## src/rtl/brlite_local_if_pkg.sv

```systemverilog
// ---------------------------------------------------------------------------
// brlite_local_if_pkg
//   Shared types and constants for the BrLite per-PE network interface.
//   - br_data_t         : flit payload carried on the broadcast mesh
//   - br_if_tx_state_t  : injection FSM states
//   - BR_IF_TIMEOUT_DEFAULT : default injection-timeout threshold (cycles)
// ---------------------------------------------------------------------------
package brlite_local_if_pkg;

    localparam int unsigned BR_DATA_W = 32;

    typedef logic [BR_DATA_W-1:0] br_data_t;

    typedef enum logic [1:0] {
        TX_IDLE,
        TX_REQ,
        TX_GAP
    } br_if_tx_state_t;

    localparam int unsigned BR_IF_TIMEOUT_DEFAULT = 1024;

endpackage

```

## src/rtl/brlite_fifo.sv

```systemverilog
// ---------------------------------------------------------------------------
// brlite_fifo
//   Synchronous single-clock FIFO of br_data_t, asynchronous active-high reset.
//   Ports:
//     clk_i, rst_i   clock / async reset
//     push_i, data_i write request and data (ignored when full)
//     pop_i          read request (ignored when empty)
//     full_o, empty_o occupancy flags
//     head_o         oldest entry (valid while !empty_o)
//     count_o        number of stored entries
// ---------------------------------------------------------------------------
module brlite_fifo
    import brlite_local_if_pkg::*;
#(
    parameter int unsigned DEPTH = 4
) (
    input  logic                     clk_i,
    input  logic                     rst_i,
    input  logic                     push_i,
    input  br_data_t                 data_i,
    input  logic                     pop_i,
    output logic                     full_o,
    output logic                     empty_o,
    output br_data_t                 head_o,
    output logic [$clog2(DEPTH):0]   count_o
);

    localparam int unsigned AW = $clog2(DEPTH);

    br_data_t      mem_q [DEPTH];
    logic [AW-1:0] wr_ptr_q;
    logic [AW-1:0] rd_ptr_q;
    logic [AW:0]   count_q;
    logic          do_push;
    logic          do_pop;

    assign full_o  = (count_q == (AW+1)'(DEPTH));
    assign empty_o = (count_q == '0);
    assign head_o  = mem_q[rd_ptr_q];
    assign count_o = count_q;

    assign do_push = push_i && !full_o;
    assign do_pop  = pop_i && !empty_o;

    always_ff @(posedge clk_i or posedge rst_i) begin
        if (rst_i) begin
            wr_ptr_q <= '0;
            rd_ptr_q <= '0;
            count_q  <= '0;
        end else begin
            if (do_push) wr_ptr_q <= wr_ptr_q + 1'b1;
            if (do_pop)  rd_ptr_q <= rd_ptr_q + 1'b1;
            unique case ({do_push, do_pop})
                2'b10:   count_q <= count_q + 1'b1;
                2'b01:   count_q <= count_q - 1'b1;
                default: count_q <= count_q;
            endcase
        end
    end

    // Storage needs no reset: entries are only read after being written.
    always_ff @(posedge clk_i) begin
        if (do_push) mem_q[wr_ptr_q] <= data_i;
    end

endmodule

```

## src/rtl/brlite_local_if.sv

```systemverilog
// ---------------------------------------------------------------------------
// brlite_local_if
//   Per-PE network interface between a PE and the LOCAL port of its BrLite
//   router. TX: PE flits are buffered and injected with req/ack, gated by the
//   router's local busy flag. RX: router flits are captured, acked for one
//   cycle and buffered for the PE.
//   Ports:
//     clk_i, rst_i                          clock / async active-high reset
//     pe_tx_data_i/valid_i, pe_tx_ready_o   PE -> TX FIFO (valid/ready)
//     pe_rx_data_o/valid_o, pe_rx_ready_i   RX FIFO -> PE (valid/ready)
//     noc_flit_o, noc_req_o, noc_ack_i      injection into router local input
//     noc_flit_i, noc_req_i, noc_ack_o      delivery from router local output
//     noc_busy_i                            router local busy
//     clr_timeout_i, tx_timeout_o           sticky injection-timeout flag
//     tx_cnt_o, rx_cnt_o                    wrapping flit counters
// ---------------------------------------------------------------------------
module brlite_local_if
    import brlite_local_if_pkg::*;
#(
    parameter int unsigned TX_DEPTH = 4,
    parameter int unsigned RX_DEPTH = 4,
    parameter int unsigned TIMEOUT  = BR_IF_TIMEOUT_DEFAULT
) (
    input  logic        clk_i,
    input  logic        rst_i,
    input  br_data_t    pe_tx_data_i,
    input  logic        pe_tx_valid_i,
    output logic        pe_tx_ready_o,
    output br_data_t    pe_rx_data_o,
    output logic        pe_rx_valid_o,
    input  logic        pe_rx_ready_i,
    output br_data_t    noc_flit_o,
    output logic        noc_req_o,
    input  logic        noc_ack_i,
    input  br_data_t    noc_flit_i,
    input  logic        noc_req_i,
    output logic        noc_ack_o,
    input  logic        noc_busy_i,
    input  logic        clr_timeout_i,
    output logic        tx_timeout_o,
    output logic [31:0] tx_cnt_o,
    output logic [31:0] rx_cnt_o
);

    localparam int unsigned TW = $clog2(TIMEOUT + 1);
    localparam logic [TW-1:0] TMO_MAX = TW'(TIMEOUT);

    br_data_t                  tx_head;
    br_data_t                  rx_head;
    logic                      tx_full, tx_empty;
    logic                      rx_full, rx_empty;
    logic [$clog2(TX_DEPTH):0] tx_count;
    logic [$clog2(RX_DEPTH):0] rx_count;
    logic                      unused_counts;

    br_if_tx_state_t state_q;
    logic            noc_req_q;
    br_data_t        noc_flit_q;
    logic [TW-1:0]   tmo_cnt_q;
    logic            tx_timeout_q;
    logic [31:0]     tx_cnt_q;
    logic            noc_ack_q;
    logic [31:0]     rx_cnt_q;

    logic tx_push, tx_pop, rx_capture, rx_pop, tmo_hit;

    assign unused_counts = ^{tx_count, rx_count};

    assign tx_push    = pe_tx_valid_i && !tx_full;
    assign tx_pop     = (state_q == TX_REQ) && noc_ack_i;
    // No capture during our own ack cycle: the router still holds req then.
    assign rx_capture = noc_req_i && !rx_full && !noc_ack_q;
    assign rx_pop     = pe_rx_ready_i && !rx_empty;
    // Fires once, on the REQ cycle that brings the counter up to TIMEOUT.
    assign tmo_hit    = (state_q == TX_REQ) && !noc_ack_i &&
                        (tmo_cnt_q == TMO_MAX - 1'b1);

    brlite_fifo #(.DEPTH(TX_DEPTH)) u_tx_fifo (
        .clk_i   (clk_i),
        .rst_i   (rst_i),
        .push_i  (tx_push),
        .data_i  (pe_tx_data_i),
        .pop_i   (tx_pop),
        .full_o  (tx_full),
        .empty_o (tx_empty),
        .head_o  (tx_head),
        .count_o (tx_count)
    );

    brlite_fifo #(.DEPTH(RX_DEPTH)) u_rx_fifo (
        .clk_i   (clk_i),
        .rst_i   (rst_i),
        .push_i  (rx_capture),
        .data_i  (noc_flit_i),
        .pop_i   (rx_pop),
        .full_o  (rx_full),
        .empty_o (rx_empty),
        .head_o  (rx_head),
        .count_o (rx_count)
    );

    always_ff @(posedge clk_i or posedge rst_i) begin
        if (rst_i) begin
            state_q      <= TX_IDLE;
            noc_req_q    <= 1'b0;
            noc_flit_q   <= '0;
            tmo_cnt_q    <= '0;
            tx_timeout_q <= 1'b0;
            tx_cnt_q     <= '0;
        end else begin
            if (clr_timeout_i)
                tx_timeout_q <= 1'b0;
            else if (tmo_hit)
                tx_timeout_q <= 1'b1;

            unique case (state_q)
                TX_IDLE: begin
                    if (!tx_empty && !noc_busy_i) begin
                        state_q    <= TX_REQ;
                        noc_req_q  <= 1'b1;
                        noc_flit_q <= tx_head;
                        tmo_cnt_q  <= '0;
                    end
                end
                TX_REQ: begin
                    if (noc_ack_i) begin
                        state_q   <= TX_GAP;
                        noc_req_q <= 1'b0;
                        tx_cnt_q  <= tx_cnt_q + 32'd1;
                    end else if (tmo_cnt_q != TMO_MAX) begin
                        tmo_cnt_q <= tmo_cnt_q + 1'b1;
                    end
                end
                TX_GAP: begin
                    state_q <= TX_IDLE;
                end
                default: begin
                    state_q   <= TX_IDLE;
                    noc_req_q <= 1'b0;
                end
            endcase
        end
    end

    always_ff @(posedge clk_i or posedge rst_i) begin
        if (rst_i) begin
            noc_ack_q <= 1'b0;
            rx_cnt_q  <= '0;
        end else begin
            noc_ack_q <= rx_capture;
            if (rx_capture) rx_cnt_q <= rx_cnt_q + 32'd1;
        end
    end

    assign pe_tx_ready_o = !tx_full;
    assign pe_rx_valid_o = !rx_empty;
    assign pe_rx_data_o  = rx_head;
    assign noc_req_o     = noc_req_q;
    assign noc_flit_o    = noc_flit_q;
    assign noc_ack_o     = noc_ack_q;
    assign tx_timeout_o  = tx_timeout_q;
    assign tx_cnt_o      = tx_cnt_q;
    assign rx_cnt_o      = rx_cnt_q;

endmodule
```

## config.mk

```make
export PLATFORM = ihp-sg13g2
export DESIGN_NAME = brlite_local_if
export DESIGN_NICKNAME = d
export VERILOG_FILES = /design/src/rtl/brlite_local_if_pkg.sv /design/src/rtl/brlite_fifo.sv /design/src/rtl/brlite_local_if.sv
export SDC_FILE = /design/constraint.sdc
export NUM_CORES = 1
export LEC_CHECK = 0
export CAP_MARGIN = 20
export CORE_MARGIN = 20
export CORE_UTILIZATION = 57
export CTS_BUF_LIST = sg13g2_buf_8
export CTS_CLUSTER_DIAMETER = 200
export DETAILED_ROUTE_END_ITERATION = 16
export DONT_BUFFER_PORTS = 1
export PLACE_DENSITY = 0.78
export SYNTH_ARGS = -nofsm -noshare
export SYNTH_HDL_FRONTEND = slang
export SYNTH_SLANG_ARGS = --single-unit
```

## constraint.sdc

```tcl
create_clock -name clk_i -period 2.4 [get_ports clk_i]
set_input_delay 0 -clock clk_i [delete_from_list [all_inputs] [get_ports clk_i]]
set_output_delay 0 -clock clk_i [all_outputs]
set_load 0.01 [all_outputs]
```

# After elaboration in Yosys (flattened, before gate mapping)
# Memory sizes are Yosys's and may differ from the RTL's. A register that Yosys moved wholly into a read port is not among the register bits.
# Cells that the tools add are included.
[totals]
register_bits = 94
ramBits = 256
inputBits = 72
n_memories = 2
[op_classes]
addsub = 11
eq_ne = 14
mux = 18
bitwise_logic = 1
n_reduce_logical = 31
[mem_list]
columns = ["name", "words", "word_bits", "read_ports", "rd_ports_with_merged_regs", "write_ports", "line_no", "text"]
rows = [
  ["u_rx_fifo.mem_q", 4, 32, 1, 0, 1, "brlite_fifo.sv:30", "br_data_t mem_q [DEPTH];"],
  ["u_tx_fifo.mem_q", 4, 32, 1, 1, 1, "brlite_fifo.sv:30", ""],
]
[op_table]
columns = ["operator", "n"]
rows = [
  ["$add A32 B1 Y32 const B", 2],
  ["$mux W11", 3],
  ["$pmux W11 S2", 1],
  ["$logic_and A1 B1 Y1", 12],
  ["$pmux W3 S2", 2],
  ["$add A11 B1 Y11 const B", 1],
  ["$eq A11 B10 Y1 const B", 1],
  ["$ne A11 B11 Y1 const B", 1],
  ["$add A2 B1 Y2 const B", 4],
  ["$mux W1", 8],
  ["$reduce_bool A2 Y1", 4],
  ["$logic_not A1 Y1", 7],
  ["$add A3 B1 Y3 const B", 2],
  ["$eq A2 B1 Y1 const B", 3],
  ["$eq A2 B2 Y1 const B", 3],
  ["$eq A3 B3 Y1 const B", 2],
  ["$logic_not A3 Y1", 2],
  ["$ne A2 B2 Y1 const B", 3],
  ["$reduce_and A2 Y1", 3],
  ["$sub A3 B1 Y3 const B", 2],
  ["$mux W2", 2],
  ["$pmux W2 S2", 1],
  ["$reduce_and A4 Y1", 1],
  ["$pmux W1 S3", 1],
  ["other kinds (4)", 4],
]

# Longest topological paths before layout
# Gate-level depths: netlist of run 1.
[logic_depth]
ltp_word = 7
ltp_mapped = 10
depth_no_buf = 6

# Hierarchy
# Synthesis of run 1 repeated with hierarchy kept, for this count alone.
[hier_totals]
cells_unflattened = 1112
hier_area_um2 = 31202.2
[by_module_without_submodules]
columns = ["mod", "n_inst", "cells_per_inst", "area_per_inst_um2", "seq_area_each_um2"]
rows = [
  ["brlite_fifo", 2, 362, 11198.5, 6613.5],
  ["brlite_local_if", 1, 388, 8805.2, 5486.7],
]

# Worst setup path after synthesis of run 1
# OpenSTA, ideal clock, no wires.
[synth_timing]
path_type = "reg2reg"
start = "register tx_cnt_q[1] (netlist: tx_cnt_o[1])"
end = "register tx_cnt_q[20] (netlist: tx_cnt_o[20])"
setup_time_ns = 0.123
arrival_time_ns = 1.105
required_time_ns = 2.277
setup_slack_ns = 1.172
path_stages_with_launch = 7
synth_period_minus_slack_ns = 1.228
cell_sequence = "dfrbpq_1 nand4_1 or4_1 buf_4 nor3_2 nand4_1 xnor2_1"
[synth_between]
elab_chain_len = 1
[synth_lines]
columns = ["item", "line_no", "text"]
rows = [
  ["start, declared", "brlite_local_if.sv:61", "logic [31:0] tx_cnt_q;"],
  ["start signal, assigned", "brlite_local_if.sv:129", "tx_cnt_q <= tx_cnt_q + 32'd1;"],
  ["$add A32 B1 Y32", "brlite_local_if.sv:129", ""],
]
# No other way between the ends.
# A chain may end at the register's enable or synchronous reset.

# Worst setup path after layout of run 1
[layout_timing]
start = "register u_rx_fifo.count_q[0] (netlist: u_rx_fifo.count_o[0])"
end = "memory u_rx_fifo.mem_q[1][21] (netlist name)"
[layout_between]
elab_chain_len = 7
[layout_lines]
columns = ["item", "line_no", "text"]
rows = [
  ["start, declared", "brlite_fifo.sv:33", "logic [AW:0] count_q;"],
  ["start signal, assigned", "brlite_fifo.sv:54", "2'b10: count_q <= count_q + 1'b1;"],
  ["start signal, assigned", "brlite_fifo.sv:55", "2'b01: count_q <= count_q - 1'b1;"],
  ["start signal, assigned", "brlite_fifo.sv:56", "default: count_q <= count_q;"],
  ["$eq A3 B3 Y1 (*)", "brlite_fifo.sv:37", "assign full_o = (count_q == (AW+1)'(DEPTH));"],
  ["$logic_not A1 Y1 (*)", "brlite_fifo.sv:42, brlite_local_if.sv:72", ""],
  ["$logic_and A1 B1 Y1 (2 in series)", "brlite_local_if.sv:72", "assign rx_capture = noc_req_i && !rx_full && !noc_ack_q;"],
  ["$logic_and A1 B1 Y1 (*)", "brlite_fifo.sv:42", "assign do_push = push_i && !full_o;"],
  ["$mux W1 (*)", "brlite_fifo.sv:63", "if (do_push) mem_q[wr_ptr_q] <= data_i;"],
  ["$mux W1 (not written as such) (*)", "brlite_fifo.sv:63", ""],
  ["end, declared", "brlite_fifo.sv:30", ""],
]
# Mark *: on every way between the ends. The rest lies on a longest branch, timed or not.

==> qor.yml, run 1 <==
grt_max_degree: 9
chipHeight_um: 271.3
end_kind: "flip-flop"
hold_class: "in2reg"
synth_seq_cells: 382
final_cells: 1517
cts.htree.levels: 3
dr.pass1.iters: 4
clk_latency_ns: 0.29
cts_tree: "built"
drtIter0Drc: 381
grt_overflow: 0
period_share_pct: 75.65
finalSetupViolations: 0
vias: 9228
drv_fanout: 0
ir_drop_uv: 6237
synth_cell_types: 34
port-buffer-count: 0
syn_avg_cell_area_sq_um: 27.08
initial_core_util_pct: 58.24
cts-buffers-inserted: 57
finalHoldViolations: 0
grt_pass1_vias: 10162
yosysSeqAreaShare_pct: 61.37
cts_root_buffer: "buf_8"
ios: 205
drc: 0
fp-row-count: 60
yosysTopAreaCellShare_pct: 61.37
yosysWarnings: 1
final_nets: 1590
area_growth_pct: 13.92
grt_pass1_wl_um: 74830
post_drt_wl_per_cell_um: 32.28
netlist_area_sq_mm: 0.03049
p_leak_uw: 1.369
synth.area.top_cells: "dfrbpq_1 61%, mux2_1 17%, mux4_1 8.0%"
dp_hpwl_um: 37280
yosys.area.top_type: "dfrbpq_1"
worst_pin_slew_ns: 0.5666
cp.arrival_ns: 1.98
grt_setup_unrepaired: "false"
outcome: "finished, final reports clean"
syn_inst: 1126
clockBufferDepth: 3
drv_slew: 0
drive_above_1_share_pct: 5.208
antenna_found_initial: 0
final_cell_mix: "382 x dfrbpq_1, 292 x mux2_1, 256 x tiehi"
maxCapViolations: 0
clkTransAtPathRegs_ns: 0.03
cp_max_fo: 8
n_antenna_cell: 0
fin_crit_ns: 1.815
pre_cts_ws_ns: 0.5879
worst_slack_ns: 0.5845
dieArea_sq_mm: 0.07360
track_usage_pct: 8.602
viasPerCell: 6.083
gp_congestion: 0.5079
finalSetupTns_ns: 0
drtAntennaViolNets: 0
final_common_cell: "dfrbpq_1"
finClkSkew_ns: 0.01041
die_x_um: 271.3
tap-cell-count: 0
coreArea_sq_mm: 0.05236
fmax_mhz: 550.8
clkSinkCount: 382
cts_setup_buffers: 0
crit_type: "reg2reg"
dpl.cell_count: 1388
power_density_mw_per_mm2: 628.2
cp.required_ns: 2.57
routed_wl_um: 48970
relSlewSlack_pct: 77.40
p_total_uw: 21820
critPathLaunchType: "flip-flop"
## area by class of cell
type / instances / area [sq um]
sequential: 382 / 18710
fill: 2166 / 17620
multi-input combinational: 642 / 10870
tie: 256 / 1858
timing repair buffer: 160 / 1842
clock buffer: 57 / 1344
inverter: 19 / 108.9
clock inverter: 1 / 7.258
## through the flow
stage	cell area, sq um	hold slack [ns]	utilization (%)
floorplan	32350	0.05585	-
global placement	32230	0.05772	61.55
detailed placement	32230	0.05802	61.55
CTS	34720	0.003550	66.31
global route	34740	0.01698	66.34
finish	34740	0.02322	66.34
## layer usage
layer   wire length [um]  global-route usage [%]  part of all wire (%)  vias up
Metal3             21800                   13.97                    45       87
Metal5                 0                       0                     0        -
Metal4               496                 0.01763                   1.0        0
Metal2             26670                   21.15                    54     4192
Metal1                 -                       -                     -     4949
## where the power goes
part	total, uW	switching [uW]	internal (uW)
clock network	3230	1470	1750
logic	5130	1910	3220
registers	13500	1180	12300
total	21800	4560	17300
## Yosys cell counts, drive strengths merged
cell    number
or3          1
mux2       292
or2          4
nand4       27
or4          2
a21o         4
nand3b       4
o21ai       15
nor4         7
and4         5
a221oi       2
xnor2       57
nand3       23
dfrbpq     382
inv         19
buf         82
tiehi        1
nor2b        6
and3         7
nor3        21
nand2       34
and2        11
mux4        64
nand2b       7
xor2        20
a22oi        1
nor2        18
a21oi       10
## worst max-delay path, stage by stage, from the launching register on
cell	delay [ns]
dfrbpq_1	0.24
nor2_1	0.10
a21o_1	0.22
inv_4	0.07
buf_1	0.13
nand2_1	0.08
or2_1	0.21
buf_4	0.19
buf_1	0.23
mux2_1	0.21
## state kept, by name, indices dropped and copies added, names as in the netlist, 2 cells and up
register            count
u_rx_fifo.mem_q       128
u_tx_fifo.rd_ptr_q      2
u_rx_fifo.rd_ptr_q      2
state_q                 2
tx_cnt_o               32
noc_flit_o             32
tmo_cnt_q              11
rx_cnt_o               32
u_rx_fifo.wr_ptr_q      2
u_tx_fifo.count_o       3
u_rx_fifo.count_o       3
u_tx_fifo.mem_q       128
u_tx_fifo.wr_ptr_q      2
## path summary, 6_finish.rpt
path                                                         end  slack (ns)                              from  depth (start not counted)
worst min-delay path                     tx_cnt_o[0]$_DFFE_PP0P_        0.02                         noc_ack_i                          3
max in group asynchronous                tx_cnt_o[8]$_DFFE_PP0P_        1.65                             rst_i                          4
min in group asynchronous               rx_cnt_o[29]$_DFFE_PP0P_        0.05                             rst_i                          1
worst min register to register          tx_cnt_o[31]$_DFFE_PP0P_        0.31          tx_cnt_o[31]$_DFFE_PP0P_                          1
worst max-delay path            u_rx_fifo.mem_q[1][21]$_DFFE_PP_        0.58  u_rx_fifo.count_o[0]$_DFFE_PP0P_                          9
worst max register to register  u_rx_fifo.mem_q[1][21]$_DFFE_PP_        0.58  u_rx_fifo.count_o[0]$_DFFE_PP0P_                          9
## cells by family (layout without fill, tap and decap cells)
kind of cell / count (synthesis) / count (layout) / synth area share, %
xor gates and xnor gates: 77 / 77 / 3.665
other: 1 / 256 / 0.02380
muxes: 356 / 356 / 25.37
AOI/OAI and AO/OA: 32 / 32 / 1.041
and+or+nand+nor: 177 / 177 / 5.557
DFF: 382 / 382 / 61.37
buffers and inverters: 101 / 237 / 2.975
## timing repair
action                    4_1_cts  5_1_grt
gates resized for setup         0        0
hold endpoints to repair      270        1
hold buffers                   70        1
No activity file was read; power rests on OpenSTA's default activity.
==> run 2, diff against run 1 <==
--- a/config.mk
+++ b/config.mk
@@ -7,7 +7,7 @@
 export LEC_CHECK = 0
 export CAP_MARGIN = 20
 export CORE_MARGIN = 20
-export CORE_UTILIZATION = 57
+export CORE_UTILIZATION = 60
 export CTS_BUF_LIST = sg13g2_buf_8
 export CTS_CLUSTER_DIAMETER = 200
 export DETAILED_ROUTE_END_ITERATION = 16
==> constraint.sdc (replaced) <==
create_clock -name clk_i -period 1.8 [get_ports clk_i]
set_input_delay 0 -clock clk_i [delete_from_list [all_inputs] [get_ports clk_i]]
set_output_delay 0 -clock clk_i [all_outputs]
set_load 0.01 [all_outputs]
==> run 2 against run 1 <==
Against the previous run:
- clock skew shrank 0.0037 ns
- critical path depth shrank 2
- worst setup slack lost 0.41 ns
- power grew 34%
- combinational power grew 35%
- register-to-register slack lost 0.41 ns
- sequential cell count is the same
- non-clock buffer count grew 15
- critical endpoint is now u_tx_fifo.mem_q[1][4]$_DFFE_PP_
- largest power group unchanged
==> qor.yml, run 2 (synthesis results as in run 1) <==
cp_max_fo: 8  # unchanged
routed_wl_um: 49730  # +1.6%
final_cell_mix: "382 x dfrbpq_1, 292 x mux2_1, 256 x tiehi"
fin_hold_ws_ns: 0.02670  # +0.003480 ns
rr_worst_depth: 7  # -2
cts_tree: "built"
internal_power_uw: 23080  # +34%
p_leak_uw: 1.166  # -15%
track_usage_pct: 9.232  # +0.63 points
antenna_found_initial: 0  # unchanged
drtIter0Drc: 333  # -13%
fillers: 1943  # -10%
worstPathCellList: "inv_1 > nand3_1 > nand3_1 > or2_1 > buf_2 > buf_2 > mux2_1"
grt_setup_unrepaired: "false"
area_growth_pct: 14.45
largest_registers: "u_rx_fifo.mem_q: 128 flops, u_tx_fifo.mem_q: 128 flops"
grt_pass1_vias: 10463  # +3.0%
finClkSkew_ns: 0.006695  # -0.003711 ns
switching_share_pct: 20.99  # +0.082 points
timing.rr.start: "u_tx_fifo.count_o[0]$_DFFE_PP0P_"
final_nets: 1605  # +0.94%
port-buffer-count: 0  # unchanged
cts_resized: 0  # unchanged
slowest_delay_ns: 0.34  # +0.10 ns
grt_overflow: 0  # unchanged
final_util_pct: 70.71  # +4.4 points
drtAntennaViolNets: 0  # unchanged
tap-cell-count: 0  # unchanged
cts.htree.levels: 3  # unchanged
post_drt_wl_per_cell_um: 32.46  # +0.57%
startpoint: "u_tx_fifo.count_o[0]$_DFFE_PP0P_"
combPwrFrac_pct: 23.7  # +0.2 points
end_kind: "flip-flop"
grt_max_degree: 9  # unchanged
clkTransAtPathRegs_ns: 0.03  # about the same
cp.required_ns: 1.97  # -0.60 ns
viasPerCell: 6.202  # +2.0%
reg2reg_to: "u_tx_fifo.mem_q[1][4]$_DFFE_PP_"
initial_core_util_pct: 61.79  # +3.5 points
worstHoldPathCells: 5  # +2
drive_above_1_share_pct: 5.744  # +0.54 points
critPathSlowestCell: "nand3_1"
clkSinkCount: 382  # unchanged
critPathLaunchType: "flip-flop"
fp-row-count: 58  # -3.3%
chipHeight_um: 265.4  # -2.2%
relSlewSlack_pct: 82.08  # +4.7 points
fin_crit_ns: 1.621  # -0.1950 ns
cp.arrival_ns: 1.79  # -0.19 ns
ios: 205  # unchanged
period_share_pct: 90.03  # +14 points
coreArea_sq_mm: 0.04936  # -5.7%
worst_pin_slew_ns: 0.4493  # -0.1173 ns
outcome: "finished, final reports clean"
fmax_mhz: 617.1  # +12%
cts_root_buffer: "buf_8"
gp_congestion: 0.5059  # -0.39%
drc: 0  # unchanged
dp_hpwl_um: 37590  # +0.81%
finalSetupTns_ns: 0  # unchanged
drv_slew: 0  # unchanged
crit_type: "reg2reg"
dieArea_sq_mm: 0.07046  # -4.3%
hold_class: "in2reg"
vias: 9502  # +3.0%
clockBufferDepth: 3  # unchanged
pwr-share-clk_pct: 14.8  # about the same
finalSetupViolations: 0  # unchanged
dr.pass1.iters: 4  # unchanged
critPathCapture: "u_tx_fifo.mem_q[1][4]$_DFFE_PP_"
finalHoldViolations: 0  # unchanged
p_sw_uw: 6130  # +34%
n_antenna_cell: 0  # unchanged
grt_pass1_wl_um: 76710  # +2.5%
clk_latency_ns: 0.29  # about the same
final_common_cell: "dfrbpq_1"
die_x_um: 265.4  # -2.2%
maxCapViolations: 0  # unchanged
drv_fanout: 0  # unchanged
pwr-share-seq_pct: 61.5  # -0.2 points
power_density_mw_per_mm2: 836.9  # +33%
cts-buffers-inserted: 57  # unchanged
regToRegSetupSlack_ns: 0.18  # -0.41 ns
p_total_uw: 29210  # +34%
ir_drop_uv: 9046  # +45%
[run 2: cell count changes in the layout (fill, tap and decap cells not counted)]
| cell | before | now |
|---|---|---|
| inv_2 | 1 | 2 |
| dlygate4sd3_1 | 71 | 70 |
| inv_1 | 18 | 17 |
| buf_2 | 12 | 17 |
| buf_8 | 57 | 60 |
| buf_1 | 75 | 83 |
[run 2: power groups by stage]
stage,combinational [uW],clock (uW),sequential (uW)
finish,6930,4320,18000
global placement,6660,0,18000
CTS,6990,4360,18000
floorplan,5890,0,17400
global route,7470,4660,18300
detailed placement,6800,0,18100
[run 2: worst max-delay path: cells and delay by family, from the launching register on]
| kind | cells | cell delay [ns] |
|---|---|---|
| DFF | 1 | 0.22 |
| muxes | 1 | 0.20 |
| buffers and inverters | 3 | 0.44 |
| and+or+nand+nor | 3 | 0.62 |
[run 2: cell type report]
cell class                 instances  area (sq um)  share of cell area, %
tie                              256          1858                  5.324
multi-input combinational        642         10870                  31.14
inverter                          19         110.7                 0.3171
timing repair buffer             175          1999                  5.729
clock buffer                      57          1344                  3.852
sequential                       382         18710                  53.62
clock inverter                     1         7.258                0.02080
[run 2: metrics by stage]
step | instances | instance area, sq um | setup WS, ns
global route | 1532 | 34900 | 0.02204
detailed placement | 1401 | 32380 | 0.09271
global placement | 1401 | 32380 | 0.1566
finish | 1532 | 34900 | 0.1795
CTS | 1529 | 34870 | 0.08106
floorplan | 1381 | 32350 | 0.4881
[run 2: timing repair]
action / in CTS / in global routing
endpoints found under the setup margin: 0 / 28
hold endpoints to repair: 271 / 0
hold buffers: 70 / 0
setup buffers: 0 / 3
[run 2: worst min-delay path by stage]
| stage | slack (ns) | end | startpoint |
|---|---|---|---|
| 5_1_grt | 0.02 | u_rx_fifo.count_o[2]$_DFFE_PP0P_ | noc_req_i |
| 4_1_cts | 0.00009 | u_rx_fifo.count_o[2]$_DFFE_PP0P_ | noc_req_i |
| 3_3_place_gp | 0.06 | tx_timeout_o$_DFFE_PP0P_ | clr_timeout_i |
| 6_report | 0.03 | u_rx_fifo.count_o[2]$_DFFE_PP0P_ | noc_req_i |
| 2_1_floorplan | 0.06 | tx_timeout_o$_DFFE_PP0P_ | clr_timeout_i |
| 3_5_place_dp | 0.06 | tx_timeout_o$_DFFE_PP0P_ | clr_timeout_i |
[run 2: metal layers]
| metal | up-vias | track usage (%) | routed length, um |
|---|---|---|---|
| Metal1 | 4991 | - | - |
| Metal5 | - | 0 | 0 |
| Metal2 | 4394 | 23.01 | 27260 |
| Metal3 | 117 | 14.70 | 21850 |
| Metal4 | 0 | 0.06165 | 626 |
==> run 3, diff against run 2 <==
--- a/config.mk
+++ b/config.mk
@@ -15,4 +15,5 @@
 export PLACE_DENSITY = 0.78
 export SYNTH_ARGS = -nofsm -noshare
 export SYNTH_HDL_FRONTEND = slang
+export SYNTH_HIERARCHICAL = 1
 export SYNTH_SLANG_ARGS = --single-unit
==> run 3 against run 2 <==
Against the previous run:
- clock power hardly changed
- register-to-register slack better by 0.03 ns
- first-iteration DRC count is 14% lower
- clock skew is 0.0086 ns higher
- cell area is 0.42% higher
- sequential share of layout area is 0.22 points lower
- global-route usage is 0.43 points lower
- critical path depth is 2 higher
- hold slack better by 0.019 ns
- non-clock buffer count is 6 higher
- critical endpoint is now u_rx_fifo/mem_q[0][13]$_DFFE_PP_
==> qor.yml, run 3 <==
clockBufferDepth: 3  # unchanged
worstPathCellList: "nand2_2 > inv_2 > nor2_1 > and2_1 > buf_1 > nand3_1 > buf_4 > buf_1 > mux2_1"
fmax_mhz: 627.8  # +1.7%
synth_common_cells: "382 x dfrbpq_1, 290 x mux2_1, 64 x mux4_1, 60 x xnor2_1, 29 x nand3_1"
grt_setup_unrepaired: "false"
cp.arrival_ns: 1.76  # -0.03 ns
p_sw_uw: 6173  # +0.69%
cp.required_ns: 1.97  # about the same
finalSetupTns_ns: 0  # unchanged
finalSetupViolations: 0  # unchanged
path_common_cell: "buf_1"
cts_root_buffer: "buf_8"
slowest_delay_ns: 0.25  # -0.09 ns
post_drt_wl_per_cell_um: 31.86  # -1.9%
yosys.area.top_type: "dfrbpq_1"
finalHoldViolations: 0  # unchanged
p_total_uw: 29330  # +0.43%
dp_hpwl_um: 37160  # -1.1%
cp_max_fo: 8  # unchanged
startpoint: "u_rx_fifo/count_o[2]$_DFFE_PP0P_"
vias: 9340  # -1.7%
initial_core_util_pct: 61.49  # -0.29 points
cts_setup_buffers: 0  # unchanged
clk_latency_ns: 0.30  # about the same
die_x_um: 268.0  # +0.98%
fin_hold_ws_ns: 0.04527  # +0.01857 ns
synth.most_common_cell: "dfrbpq_1"
synth_cell_types: 40  # +18%
regToRegSetupSlack_ns: 0.21  # +0.03 ns
fp-row-count: 59  # +1.7%
pwr-share-clk_pct: 14.8  # about the same
critPathSlowestCell: "dfrbpq_1"
drv_slew: 0  # unchanged
outcome: "finished, final reports clean"
grt_max_degree: 9  # unchanged
yosys.area_share.simple_pct: 5.827  # +0.27 points
period_share_pct: 88.49  # -1.5 points
grt_pass1_vias: 10325  # -1.3%
clkTransAtPathRegs_ns: 0.03  # about the same
internal_power_uw: 23160  # +0.36%
end_kind: "flip-flop"
syn_avg_cell_area_sq_um: 28.06  # +3.6%
p_leak_uw: 1.237  # +6.1%
port-buffer-count: 0  # unchanged
ir_drop_uv: 23380  # +160%
power_density_mw_per_mm2: 837.0  # about the same
drive_above_1_share_pct: 7.018  # +1.3 points
timing.rr.start: "u_rx_fifo/count_o[2]$_DFFE_PP0P_"
drc: 0  # unchanged
synth_ff_type: "dfrbpq_1"
syn_inst: 1112  # -1.2%
final_cell_mix: "382 x dfrbpq_1, 290 x mux2_1, 256 x tiehi"
tap-cell-count: 0  # unchanged
coreArea_sq_mm: 0.05074  # +2.8%
n_antenna_cell: 0  # unchanged
dr.pass1.iters: 4  # unchanged
drv_fanout: 0  # unchanged
cts.htree.levels: 3  # unchanged
relSlewSlack_pct: 85.69  # +3.6 points
largest_registers: "u_rx_fifo/mem_q: 128 flops, u_tx_fifo/mem_q: 128 flops"
yosysTopAreaCellShare_pct: 59.98  # -1.4 points
final_nets: 1612  # +0.44%
fin_area_sq_mm: 0.03505  # +0.42%
gp_congestion: 0.5218  # +3.1%
switching_share_pct: 21.04  # +0.055 points
critPathCapture: "u_rx_fifo/mem_q[0][13]$_DFFE_PP_"
dieArea_sq_mm: 0.07185  # +2.0%
synth.area.top_cells: "dfrbpq_1 60%, mux2_1 17%, mux4_1 7.8%"
chipHeight_um: 268.0  # +0.98%
synth.area.mux_share_pct: 24.93  # -0.44 points
worst_pin_slew_ns: 0.3587  # -0.09055 ns
drtIter0Drc: 288  # -14%
clkSinkCount: 382  # unchanged
ios: 205  # unchanged
finClkSkew_ns: 0.01534  # +0.008648 ns
synth_comb_area_leader: "multiplexers"
cts_resized: 0  # unchanged
rr_worst_depth: 9  # +2
fin_crit_ns: 1.593  # -0.02765 ns
antenna_found_initial: 0  # unchanged
critPathLaunchType: "flip-flop"
area_growth_pct: 12.32
synth-xor-area-share_pct: 3.442  # -0.22 points
final_common_cell: "dfrbpq_1"
combPwrFrac_pct: 23.9  # +0.2 points
grt_overflow: 0  # unchanged
viasPerCell: 6.069  # -2.2%
drtAntennaViolNets: 0  # unchanged
hold_class: "in2reg"
maxCapViolations: 0  # unchanged
synth_compound_gate_area_share_pct: 1.052  # +0.011 points
cts_hold_buf: 70  # unchanged
pwr-share-seq_pct: 61.3  # -0.2 points
netlist_area_sq_mm: 0.03120  # +2.3%
synth_seq_cells: 382  # unchanged
grt_pass1_wl_um: 75210  # -2.0%
track_usage_pct: 8.799  # -0.43 points
crit_type: "reg2reg"
cts_tree: "built"
reg2reg_to: "u_rx_fifo/mem_q[0][13]$_DFFE_PP_"
cts-buffers-inserted: 57  # unchanged
place_area_sq_mm: 0.03255  # +0.54%
routed_wl_um: 49030  # -1.4%
yosysSeqAreaShare_pct: 59.98  # -1.4 points
yosysWarnings: 5  # +4
## run 3: final cells by class
type	instances	area (sq um)
flip-flops and latches	382	18710
tie cells	256	1858
clock inverters	1	7.258
inverters	16	92.53
multi-input cells	646	11000
repair buffers	181	2030
clock buffers	57	1344
fillers	2096	15690
## run 3: power groups by stage
stage	Combinational [uW]	Sequential [uW]	Clock, uW
CTS	7090	18100	4400
global placement	6790	18100	0
global route	7550	18300	4680
floorplan	6370	17400	0
detailed placement	6900	18200	0
finish	7000	18000	4340
## run 3: cells by family after synthesis
logic type / count (synthesis)
AO/OA/AOI/OAI: 31
AND/OR/NAND/NOR: 183
multiplexers: 358
buffers and inverters: 82
other: 2
XOR/XNOR: 74
flip-flops: 382
## run 3: worst min-delay path by stage
| stage | start | endpoint | slack [ns] | cells past startpoint |
|---|---|---|---|---|
| floorplan | clr_timeout_i | tx_timeout_o$_DFFE_PP0P_ | 0.05 | 1 |
| global placement | clr_timeout_i | tx_timeout_o$_DFFE_PP0P_ | 0.06 | 1 |
| detailed placement | clr_timeout_i | tx_timeout_o$_DFFE_PP0P_ | 0.06 | 1 |
| CTS | noc_req_i | rx_cnt_o[4]$_DFFE_PP0P_ | 0.02 | 3 |
| global route | noc_req_i | rx_cnt_o[4]$_DFFE_PP0P_ | 0.03 | 3 |
| finish | noc_req_i | rx_cnt_o[4]$_DFFE_PP0P_ | 0.05 | 3 |
## run 3: critical path, delay by kind of cell, from the launching register on
| kind | cells | cell delay [ns] |
|---|---|---|
| and+or+nand+nor | 4 | 0.46 |
| DFF | 1 | 0.25 |
| muxes | 1 | 0.19 |
| buffers and inverters | 4 | 0.57 |
## run 3: metrics by stage
step / worst slack [ns] / utilization [%] / instances
global placement: 0.2404 / 64.15 / 1411
finish: 0.2071 / 69.07 / 1539
detailed placement: 0.1972 / 64.15 / 1411
global route: 0.02739 / 69.07 / 1539
CTS: 0.1749 / 69.07 / 1539
floorplan: 0.2872 / - / 1366
## run 3: layer usage
| layer | track usage [%] | routed length [um] |
|---|---|---|
| Metal5 | 0 | 0 |
| Metal4 | 0 | 364 |
| Metal3 | 14.11 | 21550 |
| Metal2 | 21.89 | 27120 |
